The PDK used here is IHP SG13G2 with a modified .lib file: the timing, capacitance and power values were changed, while the .lef, .gds and wire RC files are unchanged. All results below are for the modified .lib, and differ from what the original PDK gives.

**src/rtl/serial_add_pkg.sv**
```systemverilog
// Shared types for the bit-serial adder controller.
// FSM state encoding and default operand width.
package serial_add_pkg;

  localparam int DEFAULT_WIDTH = 8;

  typedef enum logic [1:0] {
    IDLE = 2'd0,
    RUN  = 2'd1,
    DONE = 2'd2
  } serial_add_state_t;

endpackage

```
**src/rtl/full_adder.sv**
```systemverilog
// Single-bit full adder shared by the serial datapath.
// Pure combinational: sum and carry-out of a, b, cin.
module full_adder (
  input  logic a,
  input  logic b,
  input  logic cin,
  output logic sum,
  output logic cout
);

  logic p;

  assign p    = a ^ b;
  assign sum  = p ^ cin;
  assign cout = (a & b) | (cin & p);

endmodule

```
**src/rtl/serial_add_ctrl.sv**
```systemverilog
// Bit-serial adder controller: one full adder stepped LSB first,
// one bit per clock, with valid/ready operand and result handshakes.
module serial_add_ctrl
  import serial_add_pkg::*;
#(
  parameter int WIDTH = DEFAULT_WIDTH
) (
  input  logic             clk,
  input  logic             rst_n,
  input  logic             start_valid,
  output logic             start_ready,
  input  logic [WIDTH-1:0] a_in,
  input  logic [WIDTH-1:0] b_in,
  input  logic             cin_in,
  output logic             result_valid,
  input  logic             result_ready,
  output logic [WIDTH-1:0] sum_out,
  output logic             cout_out,
  output logic             busy
);

  localparam int CW = (WIDTH > 1) ? $clog2(WIDTH) : 1;
  localparam logic [CW-1:0] LAST = CW'(WIDTH - 1);

  serial_add_state_t state;

  logic [WIDTH-1:0] a_sr;
  logic [WIDTH-1:0] b_sr;
  logic [WIDTH-1:0] s_sr;
  logic [CW-1:0]    cnt;
  logic             carry;
  logic             cout_q;
  logic             fa_sum;
  logic             fa_cout;
  logic             last;

  full_adder u_fa (
    .a    (a_sr[0]),
    .b    (b_sr[0]),
    .cin  (carry),
    .sum  (fa_sum),
    .cout (fa_cout)
  );

  assign last = (cnt == LAST);

  always_ff @(posedge clk or negedge rst_n) begin
    if (!rst_n) begin
      state  <= IDLE;
      a_sr   <= '0;
      b_sr   <= '0;
      s_sr   <= '0;
      cnt    <= '0;
      carry  <= 1'b0;
      cout_q <= 1'b0;
    end else begin
      unique case (state)
        IDLE: begin
          if (start_valid) begin
            a_sr  <= a_in;
            b_sr  <= b_in;
            carry <= cin_in;
            cnt   <= '0;
            state <= RUN;
          end
        end
        RUN: begin
          // sum bits enter at the MSB so the LSB lands at bit 0 last
          s_sr  <= {fa_sum, s_sr[WIDTH-1:1]};
          a_sr  <= {1'b0, a_sr[WIDTH-1:1]};
          b_sr  <= {1'b0, b_sr[WIDTH-1:1]};
          carry <= fa_cout;
          if (last) begin
            cout_q <= fa_cout;
            state  <= DONE;
          end else begin
            cnt <= cnt + 1'b1;
          end
        end
        DONE: begin
          if (result_ready) begin
            state <= IDLE;
          end
        end
        default: state <= IDLE;
      endcase
    end
  end

  assign start_ready  = (state == IDLE);
  assign result_valid = (state == DONE);
  assign busy         = (state != IDLE);
  assign sum_out      = s_sr;
  assign cout_out     = cout_q;

endmodule

```
**config.mk**
```make
export PLATFORM = ihp-sg13g2
export DESIGN_NAME = serial_add_ctrl
export DESIGN_NICKNAME = d
export VERILOG_FILES = /design/src/rtl/serial_add_pkg.sv /design/src/rtl/full_adder.sv /design/src/rtl/serial_add_ctrl.sv
export SDC_FILE = /design/constraint.sdc
export NUM_CORES = 1
export LEC_CHECK = 0
export BUFFER_PORTS_ARGS = -buffer_cell sg13g2_buf_4
export CAP_MARGIN = 20
export CORE_AREA = 20 20 94 90
export DETAILED_ROUTE_END_ITERATION = 6
export DIE_AREA = 0 0 114 110
export LIB_FILES = /design/modified/sg13g2_stdcell_typ_1p20V_25C.lib
export PLACE_DENSITY = 0.89
export SYNTH_ARGS = -nofsm -noshare
export SYNTH_HDL_FRONTEND = slang
export SYNTH_SLANG_ARGS = --single-unit
```
**constraint.sdc**
```tcl
create_clock -name clk -period 2.5 [get_ports clk]
set_clock_uncertainty 0.2 [all_clocks]
set_input_delay 0.375 -clock clk [delete_from_list [all_inputs] [get_ports clk]]
set_output_delay 0.375 -clock clk [all_outputs]
set_load 0.005 [all_outputs]
```
**ihp-sg13g2_excerpts/config.mk**
```make
# Excerpt of ihp-sg13g2/config.mk
# The design's config.mk overrides what is set with ?=.
export DONT_USE_CELLS += \
sg13g2_lgcp_1 \
sg13g2_sighold \
sg13g2_slgcp_1 \
sg13g2_dfrbp_2
export IO_PLACER_V ?= Metal2
export IO_PLACER_H ?= Metal3
export MIN_ROUTING_LAYER    ?= Metal2
export MAX_ROUTING_LAYER    ?= Metal5
```
**ihp-sg13g2_excerpts/tech.lef**
```lef
# Excerpt of ihp-sg13g2/lef/sg13g2_tech.lef
LAYER Metal1
  TYPE ROUTING ;
  DIRECTION HORIZONTAL ;
  PITCH 0.42 ;
  WIDTH 0.16 ;
END Metal1
LAYER Metal2
  TYPE ROUTING ;
  DIRECTION VERTICAL ;
  PITCH 0.48 ;
  WIDTH 0.20 ;
END Metal2
LAYER Metal3
  TYPE ROUTING ;
  DIRECTION HORIZONTAL ;
  PITCH 0.42 ;
  WIDTH 0.20 ;
END Metal3
LAYER Metal4
  TYPE ROUTING ;
  DIRECTION VERTICAL ;
  PITCH 0.48 ;
  WIDTH 0.20 ;
END Metal4
LAYER Metal5
  TYPE ROUTING ;
  DIRECTION HORIZONTAL ;
  PITCH 0.42 ;
  WIDTH 0.20 ;
END Metal5
# Excerpt of ihp-sg13g2/lef/sg13g2_stdcell.lef
SITE CoreSite
  CLASS CORE ;
  SIZE 0.48 BY 3.78 ;
END CoreSite
```
**ihp-sg13g2_excerpts/setRC.tcl**
```tcl
# Excerpt of ihp-sg13g2/setRC.tcl
# Resistance in kohm and capacitance in pF, per um of wire. Final timing uses extracted values instead.
set_layer_rc -layer Metal2 -resistance 2.53519E-03 -capacitance 1.69121E-04
set_layer_rc -layer Metal3 -resistance 1.54329E-03 -capacitance 1.82832E-04
set_layer_rc -layer Metal4 -resistance 6.31424E-04 -capacitance 1.66454E-04
set_layer_rc -layer Metal5 -resistance 6.84051E-04 -capacitance 8.57431E-05
set_wire_rc -signal -resistance 2.07259E-03 -capacitance 1.73072E-04
set_wire_rc -clock -resistance 2.48603E-03 -capacitance 1.44812E-04
```
**ihp-sg13g2_excerpts/modified/cells.lib**
```liberty
/* modified .lib (not the original values) */
/* Excerpt of the modified library that the flow read. It holds, for a selection of cell families,
   the type with the most instances after synthesis. It also covers part of the worst setup path
   after layout. Some of that path's arcs have their delay table, with only the index points near
   the path's slews and loads. The other tables are samples, cut to their first index points. Other
   cells, attributes and tables are omitted. */
/* /design/modified/sg13g2_stdcell_typ_1p20V_25C.lib (modified) */
library (sg13g2_stdcell_typ_1p20V_25C) {
  delay_model : table_lookup;
  capacitive_load_unit (1,pf);
  leakage_power_unit : "1pW";
  time_unit : "1ns";
  voltage_unit : "1V";
  input_threshold_pct_fall : 50;
  input_threshold_pct_rise : 50;
  nom_voltage : 1.2;
  output_threshold_pct_fall : 50;
  output_threshold_pct_rise : 50;
  slew_lower_threshold_pct_fall : 20;
  slew_lower_threshold_pct_rise : 20;
  slew_upper_threshold_pct_fall : 80;
  slew_upper_threshold_pct_rise : 80;
  power_lut_template (POWER_7x7ds1) {
    variable_1 : input_transition_time;
    variable_2 : total_output_net_capacitance;
  }
  lu_table_template (TIMING_DELAY_7x7ds1) {
    variable_1 : input_net_transition;
    variable_2 : total_output_net_capacitance;
  }
  power_lut_template (passive_POWER_7x1ds1) {
    variable_1 : input_transition_time;
  }
  cell (sg13g2_a21o_1) {
    area : 12.7008;
    cell_leakage_power : 216.866;
    pin (X) {
      direction : "output";
      function : "((A1*A2)+B1)";
      timing () {
        related_pin : "A1";
        timing_sense : positive_unate;
        timing_type : combinational;
        cell_rise (TIMING_DELAY_7x7ds1) {
          index_1 ("0.0186, 0.0966, 0.174");
          index_2 ("0.001, 0.0234, 0.039");
          values ( \
            "0.127615, 0.239307, 0.308847", \
            "0.184296, 0.296185, 0.365693", \
            "0.224466, 0.338129, 0.407691" \
          );
        }
      }
    }
    pin (A1) {
      direction : "input";
      capacitance : 0.00282628;
      rise_capacitance : 0.00281838;
      fall_capacitance : 0.0028342;
    }
    pin (A2) {
      direction : "input";
      capacitance : 0.00291963;
      rise_capacitance : 0.00296545;
      fall_capacitance : 0.00287381;
    }
    pin (B1) {
      direction : "input";
      capacitance : 0.0027369;
      rise_capacitance : 0.0028038;
      fall_capacitance : 0.00267;
    }
  }
  cell (sg13g2_and3_1) {
    area : 12.7008;
    cell_leakage_power : 93.8637;
    pin (X) {
      direction : "output";
      function : "(A*B*C)";
      timing () {
        related_pin : "A";
        timing_sense : positive_unate;
        timing_type : combinational;
        cell_rise (TIMING_DELAY_7x7ds1) {
          index_1 ("0.0186, 0.0966, 0.174");
          index_2 ("0.001, 0.0234");
          values ( \
            "0.125861, 0.231711", \
            "0.17038, 0.276945", \
            "0.202789, 0.311503" \
          );
        }
      }
    }
    pin (A) {
      direction : "input";
      capacitance : 0.00245965;
      rise_capacitance : 0.00245274;
      fall_capacitance : 0.00246655;
    }
    pin (B) {
      direction : "input";
      capacitance : 0.00243898;
      rise_capacitance : 0.00247983;
      fall_capacitance : 0.00239812;
    }
    pin (C) {
      direction : "input";
      capacitance : 0.00244681;
      rise_capacitance : 0.00249931;
      fall_capacitance : 0.0023943;
    }
  }
  cell (sg13g2_buf_16) {
    area : 45.36;
    cell_leakage_power : 1579.34;
    pin (X) {
      direction : "output";
      function : "A";
      internal_power () {
        related_pin : "A";
        rise_power (POWER_7x7ds1) {
          index_1 ("0.0186, 0.0966, 0.174");
          index_2 ("0.001, 0.3744, 0.624");
          values ( \
            "0.0388212, 0.0432015, 0.0434935", \
            "0.0382107, 0.0412511, 0.0422601", \
            "0.0388326, 0.0405848, 0.0408868" \
          );
        }
      }
    }
    pin (A) {
      direction : "input";
      capacitance : 0.0144924;
      rise_capacitance : 0.0147354;
      fall_capacitance : 0.0142494;
    }
  }
  cell (sg13g2_buf_4) {
    area : 14.5152;
    pin (X) {
      direction : "output";
      function : "A";
      timing () {
        related_pin : "A";
        timing_sense : positive_unate;
        timing_type : combinational;
        cell_rise (TIMING_DELAY_7x7ds1) {
          index_1 ("0.0186, 0.0966, 0.174");
          index_2 ("0.001, 0.0936, 0.156");
          values ( \
            "0.0942474, 0.194808, 0.253357", \
            "0.149707, 0.251841, 0.310086", \
            "0.188952, 0.294374, 0.352394" \
          );
        }
      }
    }
    pin (A) {
      direction : "input";
      capacitance : 0.00314683;
      rise_capacitance : 0.00328032;
      fall_capacitance : 0.00301334;
    }
  }
  cell (sg13g2_dfrbpq_1) {
    area : 48.9888;
    cell_leakage_power : 571.778;
    pin (Q) {
      direction : "output";
      function : "IQ";
      timing () {
        related_pin : "CLK";
        timing_sense : non_unate;
        timing_type : rising_edge;
        cell_fall (TIMING_DELAY_7x7ds1) {
          index_1 ("0.0186, 0.0966");
          index_2 ("0.001, 0.0234");
          values ( \
            "0.191313, 0.259306", \
            "0.237949, 0.306098" \
          );
        }
      }
    }
    pin (CLK) {
      direction : "input";
      capacitance : 0.00288047;
      rise_capacitance : 0.00308812;
      fall_capacitance : 0.0026382;
      internal_power () {
        rise_power (passive_POWER_7x1ds1) {
          index_1 ("0.0186, 0.0966");
          values ( \
            "0.00850604, 0.00820859" \
          );
        }
      }
    }
    pin (D) {
      direction : "input";
      capacitance : 0.0014764;
      rise_capacitance : 0.00146591;
      fall_capacitance : 0.00148691;
    }
    pin (RESET_B) {
      direction : "input";
      capacitance : 0.00529013;
      rise_capacitance : 0.00530045;
      fall_capacitance : 0.00528152;
    }
    ff (IQ,IQN) {
      clear : "RESET_B'";
      clocked_on : "CLK";
      next_state : "D";
    }
  }
  cell (sg13g2_inv_1) {
    area : 5.4432;
    cell_leakage_power : 82.5342;
    pin (Y) {
      direction : "output";
      function : "!(A)";
      timing () {
        related_pin : "A";
        timing_sense : negative_unate;
        timing_type : combinational;
        cell_rise (TIMING_DELAY_7x7ds1) {
          index_1 ("0.0966, 0.174, 0.3294");
          index_2 ("0.001, 0.0234");
          values ( \
            "0.0740901, 0.236925", \
            "0.0919943, 0.299516", \
            "0.114297, 0.396342" \
          );
        }
      }
    }
    pin (A) {
      direction : "input";
      capacitance : 0.00301082;
      rise_capacitance : 0.00306516;
      fall_capacitance : 0.0029565;
    }
  }
  cell (sg13g2_mux2_1) {
    area : 18.144;
    cell_leakage_power : 288.217;
    pin (X) {
      direction : "output";
      function : "(!S*A0)+(S*A1)";
      timing () {
        related_pin : "A0";
        timing_sense : positive_unate;
        timing_type : combinational;
        cell_rise (TIMING_DELAY_7x7ds1) {
          index_1 ("0.0186, 0.0966");
          index_2 ("0.001, 0.0234");
          values ( \
            "0.133751, 0.25331", \
            "0.193875, 0.313996" \
          );
        }
      }
      internal_power () {
        related_pin : "S";
        rise_power (POWER_7x7ds1) {
          index_1 ("0.0186, 0.0966, 0.174");
          index_2 ("0.001, 0.0234");
          values ( \
            "0.00462915, 0.00482326", \
            "0.00458257, 0.00476683", \
            "0.00456666, 0.00471481" \
          );
        }
      }
    }
    pin (A0) {
      direction : "input";
      capacitance : 0.00322544;
      rise_capacitance : 0.00327469;
      fall_capacitance : 0.00317617;
    }
    pin (A1) {
      direction : "input";
      capacitance : 0.00334615;
      rise_capacitance : 0.0033952;
      fall_capacitance : 0.00329709;
    }
    pin (S) {
      direction : "input";
      capacitance : 0.00585836;
      rise_capacitance : 0.00591204;
      fall_capacitance : 0.00580467;
    }
  }
  cell (sg13g2_nand2_1) {
    area : 7.2576;
    cell_leakage_power : 63.3716;
    pin (Y) {
      direction : "output";
      function : "!(A*B)";
      timing () {
        related_pin : "B";
        timing_sense : negative_unate;
        timing_type : combinational;
        cell_fall (TIMING_DELAY_7x7ds1) {
          index_1 ("0.0186, 0.0966, 0.174");
          index_2 ("0.001, 0.0234, 0.039");
          values ( \
            "0.0592529, 0.216616, 0.324242", \
            "0.100884, 0.278951, 0.387902", \
            "0.125011, 0.331847, 0.446163" \
          );
        }
      }
    }
    pin (A) {
      direction : "input";
      capacitance : 0.0023376;
      rise_capacitance : 0.00237139;
      fall_capacitance : 0.00230382;
    }
    pin (B) {
      direction : "input";
      capacitance : 0.00241228;
      rise_capacitance : 0.00250778;
      fall_capacitance : 0.00231676;
    }
  }
  cell (sg13g2_nor2_1) {
    area : 7.2576;
    cell_leakage_power : 58.8757;
    pin (Y) {
      direction : "output";
      function : "!(A+B)";
      timing () {
        related_pin : "A";
        timing_sense : negative_unate;
        timing_type : combinational;
        cell_rise (TIMING_DELAY_7x7ds1) {
          index_1 ("0.0186, 0.0966");
          index_2 ("0.001, 0.0234, 0.039");
          values ( \
            "0.0759257, 0.31298, 0.47548", \
            "0.118755, 0.369312, 0.532359" \
          );
        }
      }
    }
    pin (A) {
      direction : "input";
      capacitance : 0.00273661;
      rise_capacitance : 0.00271096;
      fall_capacitance : 0.00276226;
    }
    pin (B) {
      direction : "input";
      capacitance : 0.00262715;
      rise_capacitance : 0.00269349;
      fall_capacitance : 0.00256081;
    }
  }
  cell (sg13g2_o21ai_1) {
    area : 9.072;
    cell_leakage_power : 144.37;
    pin (Y) {
      direction : "output";
      function : "!((A1+A2)*B1)";
      timing () {
        related_pin : "A1";
        timing_sense : negative_unate;
        timing_type : combinational;
        cell_rise (TIMING_DELAY_7x7ds1) {
          index_1 ("0.0186, 0.0966");
          index_2 ("0.001, 0.0234, 0.039");
          values ( \
            "0.136357, 0.456199, 0.675207", \
            "0.194511, 0.522305, 0.741891" \
          );
        }
      }
    }
    pin (A1) {
      direction : "input";
      capacitance : 0.00377614;
      rise_capacitance : 0.00387988;
      fall_capacitance : 0.00367239;
    }
    pin (A2) {
      direction : "input";
      capacitance : 0.00374147;
      rise_capacitance : 0.00395084;
      fall_capacitance : 0.0035321;
    }
    pin (B1) {
      direction : "input";
      capacitance : 0.00359479;
      rise_capacitance : 0.00369557;
      fall_capacitance : 0.003494;
    }
  }
  cell (sg13g2_or2_1) {
    area : 9.072;
    cell_leakage_power : 142.47;
    pin (X) {
      direction : "output";
      function : "(A+B)";
      timing () {
        related_pin : "A";
        timing_sense : positive_unate;
        timing_type : combinational;
        cell_rise (TIMING_DELAY_7x7ds1) {
          index_1 ("0.0186, 0.0966, 0.174");
          index_2 ("0.001, 0.0234, 0.039");
          values ( \
            "0.0997691, 0.216544, 0.29342", \
            "0.165549, 0.28325, 0.36022", \
            "0.20797, 0.327209, 0.404107" \
          );
        }
      }
    }
    pin (A) {
      direction : "input";
      capacitance : 0.00274031;
      rise_capacitance : 0.00272982;
      fall_capacitance : 0.00275079;
    }
    pin (B) {
      direction : "input";
      capacitance : 0.0025498;
      rise_capacitance : 0.00260735;
      fall_capacitance : 0.00249225;
    }
  }
  cell (sg13g2_xnor2_1) {
    area : 14.5152;
    cell_leakage_power : 192.819;
    pin (Y) {
      direction : "output";
      function : "!(A^B)";
      timing () {
        related_pin : "A";
        timing_sense : non_unate;
        timing_type : combinational;
        cell_rise (TIMING_DELAY_7x7ds1) {
          index_1 ("0.0186, 0.0966");
          index_2 ("0.001, 0.0234, 0.039");
          values ( \
            "0.0968251, 0.331819, 0.491898", \
            "0.145849, 0.389078, 0.549805" \
          );
        }
      }
    }
    pin (A) {
      direction : "input";
      capacitance : 0.00562179;
      rise_capacitance : 0.00565498;
      fall_capacitance : 0.0055886;
    }
    pin (B) {
      direction : "input";
      capacitance : 0.00508831;
      rise_capacitance : 0.00510961;
      fall_capacitance : 0.00506701;
    }
  }
}
```
# results with the modified .lib
The excerpt's cells in the synthesized netlist
{"lib_cell": "dfrbpq_1", "count": 31, "total_area_um2": 1518.7}
{"lib_cell": "mux2_1", "count": 28, "total_area_um2": 508.0}
{"lib_cell": "o21ai_1", "count": 8, "total_area_um2": 72.6}
{"lib_cell": "nand2_1", "count": 5, "total_area_um2": 36.3}
{"lib_cell": "inv_1", "count": 5, "total_area_um2": 27.2}
{"lib_cell": "a21o_1", "count": 4, "total_area_um2": 50.8}
{"lib_cell": "buf_16", "count": 3, "total_area_um2": 136.1}
{"lib_cell": "nor2_1", "count": 3, "total_area_um2": 21.8}
{"lib_cell": "buf_4", "count": 1, "total_area_um2": 14.5}
{"lib_cell": "xnor2_1", "count": 1, "total_area_um2": 14.5}
{"lib_cell": "and3_1", "count": 1, "total_area_um2": 12.7}
{"lib_cell": "or2_1", "count": 1, "total_area_um2": 9.1}
{"lib_cell": "other types (14)", "count": 26, "total_area_um2": 362.8}
{"lib_cell": "total", "count": 117, "total_area_um2": 2785.1}

Cell delays on the worst setup path of the routed design
With extracted wires. A load is pins plus wire; the timer also models wire resistance, so a delay can differ from the table's value at that load.
{"block": "layout_path_start", "path_type": "reg2out", "launch_clk_at_ns": 0.2827}
{"lib_cell": "dfrbpq_1", "pins": "CLK->Q", "edge_in_out": "rise->fall", "wire_delay_in_ns": 0.0000, "input_transition_ns": 0.0469, "fanout": 3, "load_cap_pF": 0.0135, "arc_delay_ns": 0.2461}
{"lib_cell": "buf_1", "pins": "A->X", "edge_in_out": "fall->fall", "wire_delay_in_ns": 0.0002, "input_transition_ns": 0.0616, "fanout": 8, "load_cap_pF": 0.0276, "arc_delay_ns": 0.1807}
{"lib_cell": "inv_1", "pins": "A->Y", "edge_in_out": "fall->rise", "wire_delay_in_ns": 0.0002, "input_transition_ns": 0.1215, "fanout": 2, "load_cap_pF": 0.0078, "arc_delay_ns": 0.1335}
{"lib_cell": "nand2_1", "pins": "B->Y", "edge_in_out": "rise->fall", "wire_delay_in_ns": 0.0000, "input_transition_ns": 0.1048, "fanout": 2, "load_cap_pF": 0.0091, "arc_delay_ns": 0.1692}
{"lib_cell": "inv_1", "pins": "A->Y", "edge_in_out": "fall->rise", "wire_delay_in_ns": 0.0001, "input_transition_ns": 0.1344, "fanout": 2, "load_cap_pF": 0.0097, "arc_delay_ns": 0.1543}
{"lib_cell": "buf_4", "pins": "A->X", "edge_in_out": "rise->rise", "wire_delay_in_ns": 0.0001, "input_transition_ns": 0.1230, "fanout": 1, "load_cap_pF": 0.0079, "arc_delay_ns": 0.1708}
{"block": "layout_capture", "arrival_time_ns": 1.3381, "t_required_ns": 1.9250, "path_slack_ns": 0.5869}

# results with the modified .lib
==> flow_summary.yaml <==
synthesis:
  yosysTopAreaCellShare_pct: 54.5
  ys.flop_type: "dfrbpq_1"
  netlist_instances: 117
  synth_common_cells: "dfrbpq_1 (31), mux2_1 (28), o21ai_1 (8)"
  yosys_warnings: 1
  syn_avg_cell_area_um2: 23.8
  yosys.cell_types.count: 26
  syn-num-nets: 138
  yosysTopAreaCell: "dfrbpq_1"
  synth_area_mm2: 0.00279
  synth-seq-cells: 31
  synth_most_common_cell: "dfrbpq_1"
  yosysSeqAreaShare_pct: 54.5
  synthTopCellsByArea: "dfrbpq_1 (55%), mux2_1 (18%), mux2_2 (5.0%)"
grt:
  grt_max_degree: 9
  grt_antenna_before_repair: 0
  grtUsageTotal_pct: 5.17
  grt_pass1_wl_um: 6960
  globalRouteOverflowTotal: 0
  grt_pass1_vias: 1115
clocking:
  clock-root-buffer: "buf_4"
  cts_buffers: 9
  cts_setup_buffers: 0
  clkLatencyLatePin_ps: 290
  cts_tree: "done"
  clock-sinks: 31
  cts_buffer_depth: 2
  cts.htree.levels: 3
  cts_hold_buf: 0
  clk_pin_slew_ps: 50
  cts.repair.resized: 0
placement:
  dp_hpwl_um: 3510
  io_buffers: 32
  routabilityCongestion: 0.519
  placed_cells: 156
routing:
  vias: 1001
  viasPerCell: 6.03
  metal2_length_um: 2460
  drc: 0
  drtIter0Drc: 66
  routed_wirelength_um: 4370
  firstDrtPassIters: 4
  metal4_length_um: 80
  antenna_left: 0
  wl_metal3_um: 1830
  wl_per_cell_um: 26.3
setup_path:
  max_stage_delay_ps: 250
  crit_slowest_cell: "dfrbpq_1"
  worstPathMaxFanout: 8
  path_cells: "buf_1, inv_1, nand2_1, inv_1, buf_4"
  end_kind: "output port"
  critPathRequiredTime_ps: 1920
  crit_path_frequent_cell: "inv_1"
  cp_data_arrival_time_ps: 1340
  r2r_cells: 4
  worstSetupStartpointType: "flip-flop"
  path_class: "reg -> out"
floorplan:
  design.core.area_mm2: 0.00472
  die_h_um: 110
  tap_cells: 0
  rows: 17
  die_w_um: 114
  io_pins: 33
  dieArea_mm2: 0.0125
  start_util_pct: 59.0
cells_and_area:
  layout-drive-gt1-share_pct: 30.1
  fillers: 212
  final_cells: 166
  syn_to_final_growth_pct: 17.9
  fin_nets: 188
  diodes: 0
power_and_ir_drop:
  p_clk_share_pct: 10.8
  peakVddDrop_uv: 1840
  p_leak_nw: 110
  combPwrFrac_pct: 35.1
  p_int_w: 0.00114
  sw_frac_of_total_pct: 32.0
  p_per_area_mw_per_mm2: 509
  p_switching_w: 0.000534
  power_w: 0.00167
  seqPwrFrac_pct: 54.0
sta:
  relSlewSlack_pct: 86.4
  worst_pin_slew_ps: 340
  maxSlewViolCount: 0
  rsz0062_at_grt: "no"
  setup_viol: 0
  finalHoldViolCount: 0
  period_share_pct: 76.5
  fin_tns_setup_ps: 0
  drv_fanout: 0
  final.min_clock_period_ps: 1910
  max_freq_mhz: 523
flow_run:
  maxCapViolCount: 0
run_status:
  status: "completed"
worst_hold_path:
  worstHoldPathType: "in -> async"
-- state kept, by name, summed over array words and instances, names as in the netlist --
signal,flops
a_sr,8
b_sr,8
carry,1
cnt,3
cout_out,1
state,2
sum_out,8
-- final timing paths --
| check | to | startpoint | slack, ps |
|---|---|---|---|
| max in group asynchronous | a_sr[0] | rst_n | 1330 |
| max | start_ready | state[0] | 590 |
| max reg2reg | b_sr[0] | state[1] | 600 |
| min | a_sr[6] | rst_n | 160 |
| min in group clk | b_sr[7] | b_in[7] | 230 |
| min reg2reg | b_sr[7] | b_sr[7] | 240 |
-- cell families (layout without fill, tap and decap cells) --
group | count (synthesis) | count (layout) | synth area share [%]
flops | 31 | 31 | 54.5
simple gates | 20 | 20 | 6.51
compound gates | 17 | 17 | 6.32
mux | 35 | 35 | 23.3
xor+xnor | 2 | 2 | 1.04
buf+inv | 12 | 61 | 8.34
-- worst max-delay path: cells and delay by family, from the launching register on --
family                 cells  cell delay [ps]
buffers and inverters      4              630
flip-flops                 1              250
AND/OR/NAND/NOR            1              170
-- area by class of cell --
cell class / instances / area, um2 / share of cell area (%)
repair buffers: 45 / 559 / 17.0
inverters: 6 / 34.5 / 1.05
clock buffers: 9 / 131 / 3.98
flip-flops and latches: 31 / 1520 / 46.3
clock inverters: 1 / 5.44 / 0.166
multi-input cells: 74 / 1030 / 31.5
-- cells in the final DEF, fill, tap and decap left out --
cell | Yosys | final
buf_4 | 1 | 41
dfrbpq_1 | 31 | 31
mux2_1 | 28 | 28
buf_1 | 0 | 13
o21ai_1 | 8 | 8
mux2_2 | 7 | 7
inv_1 | 5 | 6
nand2_1 | 5 | 5
a21o_1 | 4 | 4
nor2_1 | 3 | 3
nand2b_1 | 3 | 3
a21oi_1 | 3 | 3
nor2b_1 | 2 | 2
inv_2 | 1 | 1
nand3_1 | 1 | 1
nand2b_2 | 1 | 1
nor3_1 | 1 | 1
or2_1 | 1 | 1
a22oi_1 | 1 | 1
xor2_1 | 1 | 1
xnor2_1 | 1 | 1
nand3b_1 | 1 | 1
and3_1 | 1 | 1
nor4_1 | 1 | 1
a221oi_1 | 1 | 1
-- routing by layer --
metal / GRT usage (%) / part of all wire [%] / vias up
Metal2: 13.0 / 56 / 447
Metal1: - / - / 532
Metal3: 8.18 / 42 / 22
Metal4: 0 / 1.8 / 0
Metal5: 0 / 0 / -
-- metrics by stage --
step                      utilization [%]  setup slack (ps)  cell area [um2]  hold WS, ps
after floorplan                         -               971             2790          203
after global placement               66.7               671             3150          222
after detailed placement             66.7               622             3150          222
after CTS                            69.6               578             3280          160
after global routing                 69.6               477             3280          147
final                                69.6               587             3280          165
-- power by group through the flow --
| stage | logic (W) | clock network, W | registers [W] |
|---|---|---|---|
| 5_1_grt | 0.000651 | 0.000204 | 0.000925 |
| 3_5_place_dp | 0.000586 | 0 | 0.000912 |
| 3_3_place_gp | 0.000559 | 0 | 0.000898 |
| 2_1_floorplan | 0.000498 | 0 | 0.000878 |
| 6_report | 0.000587 | 0.000181 | 0.000902 |
| 4_1_cts | 0.000592 | 0.000186 | 0.000905 |
Note: power is estimated with default switching activity, not from simulation.
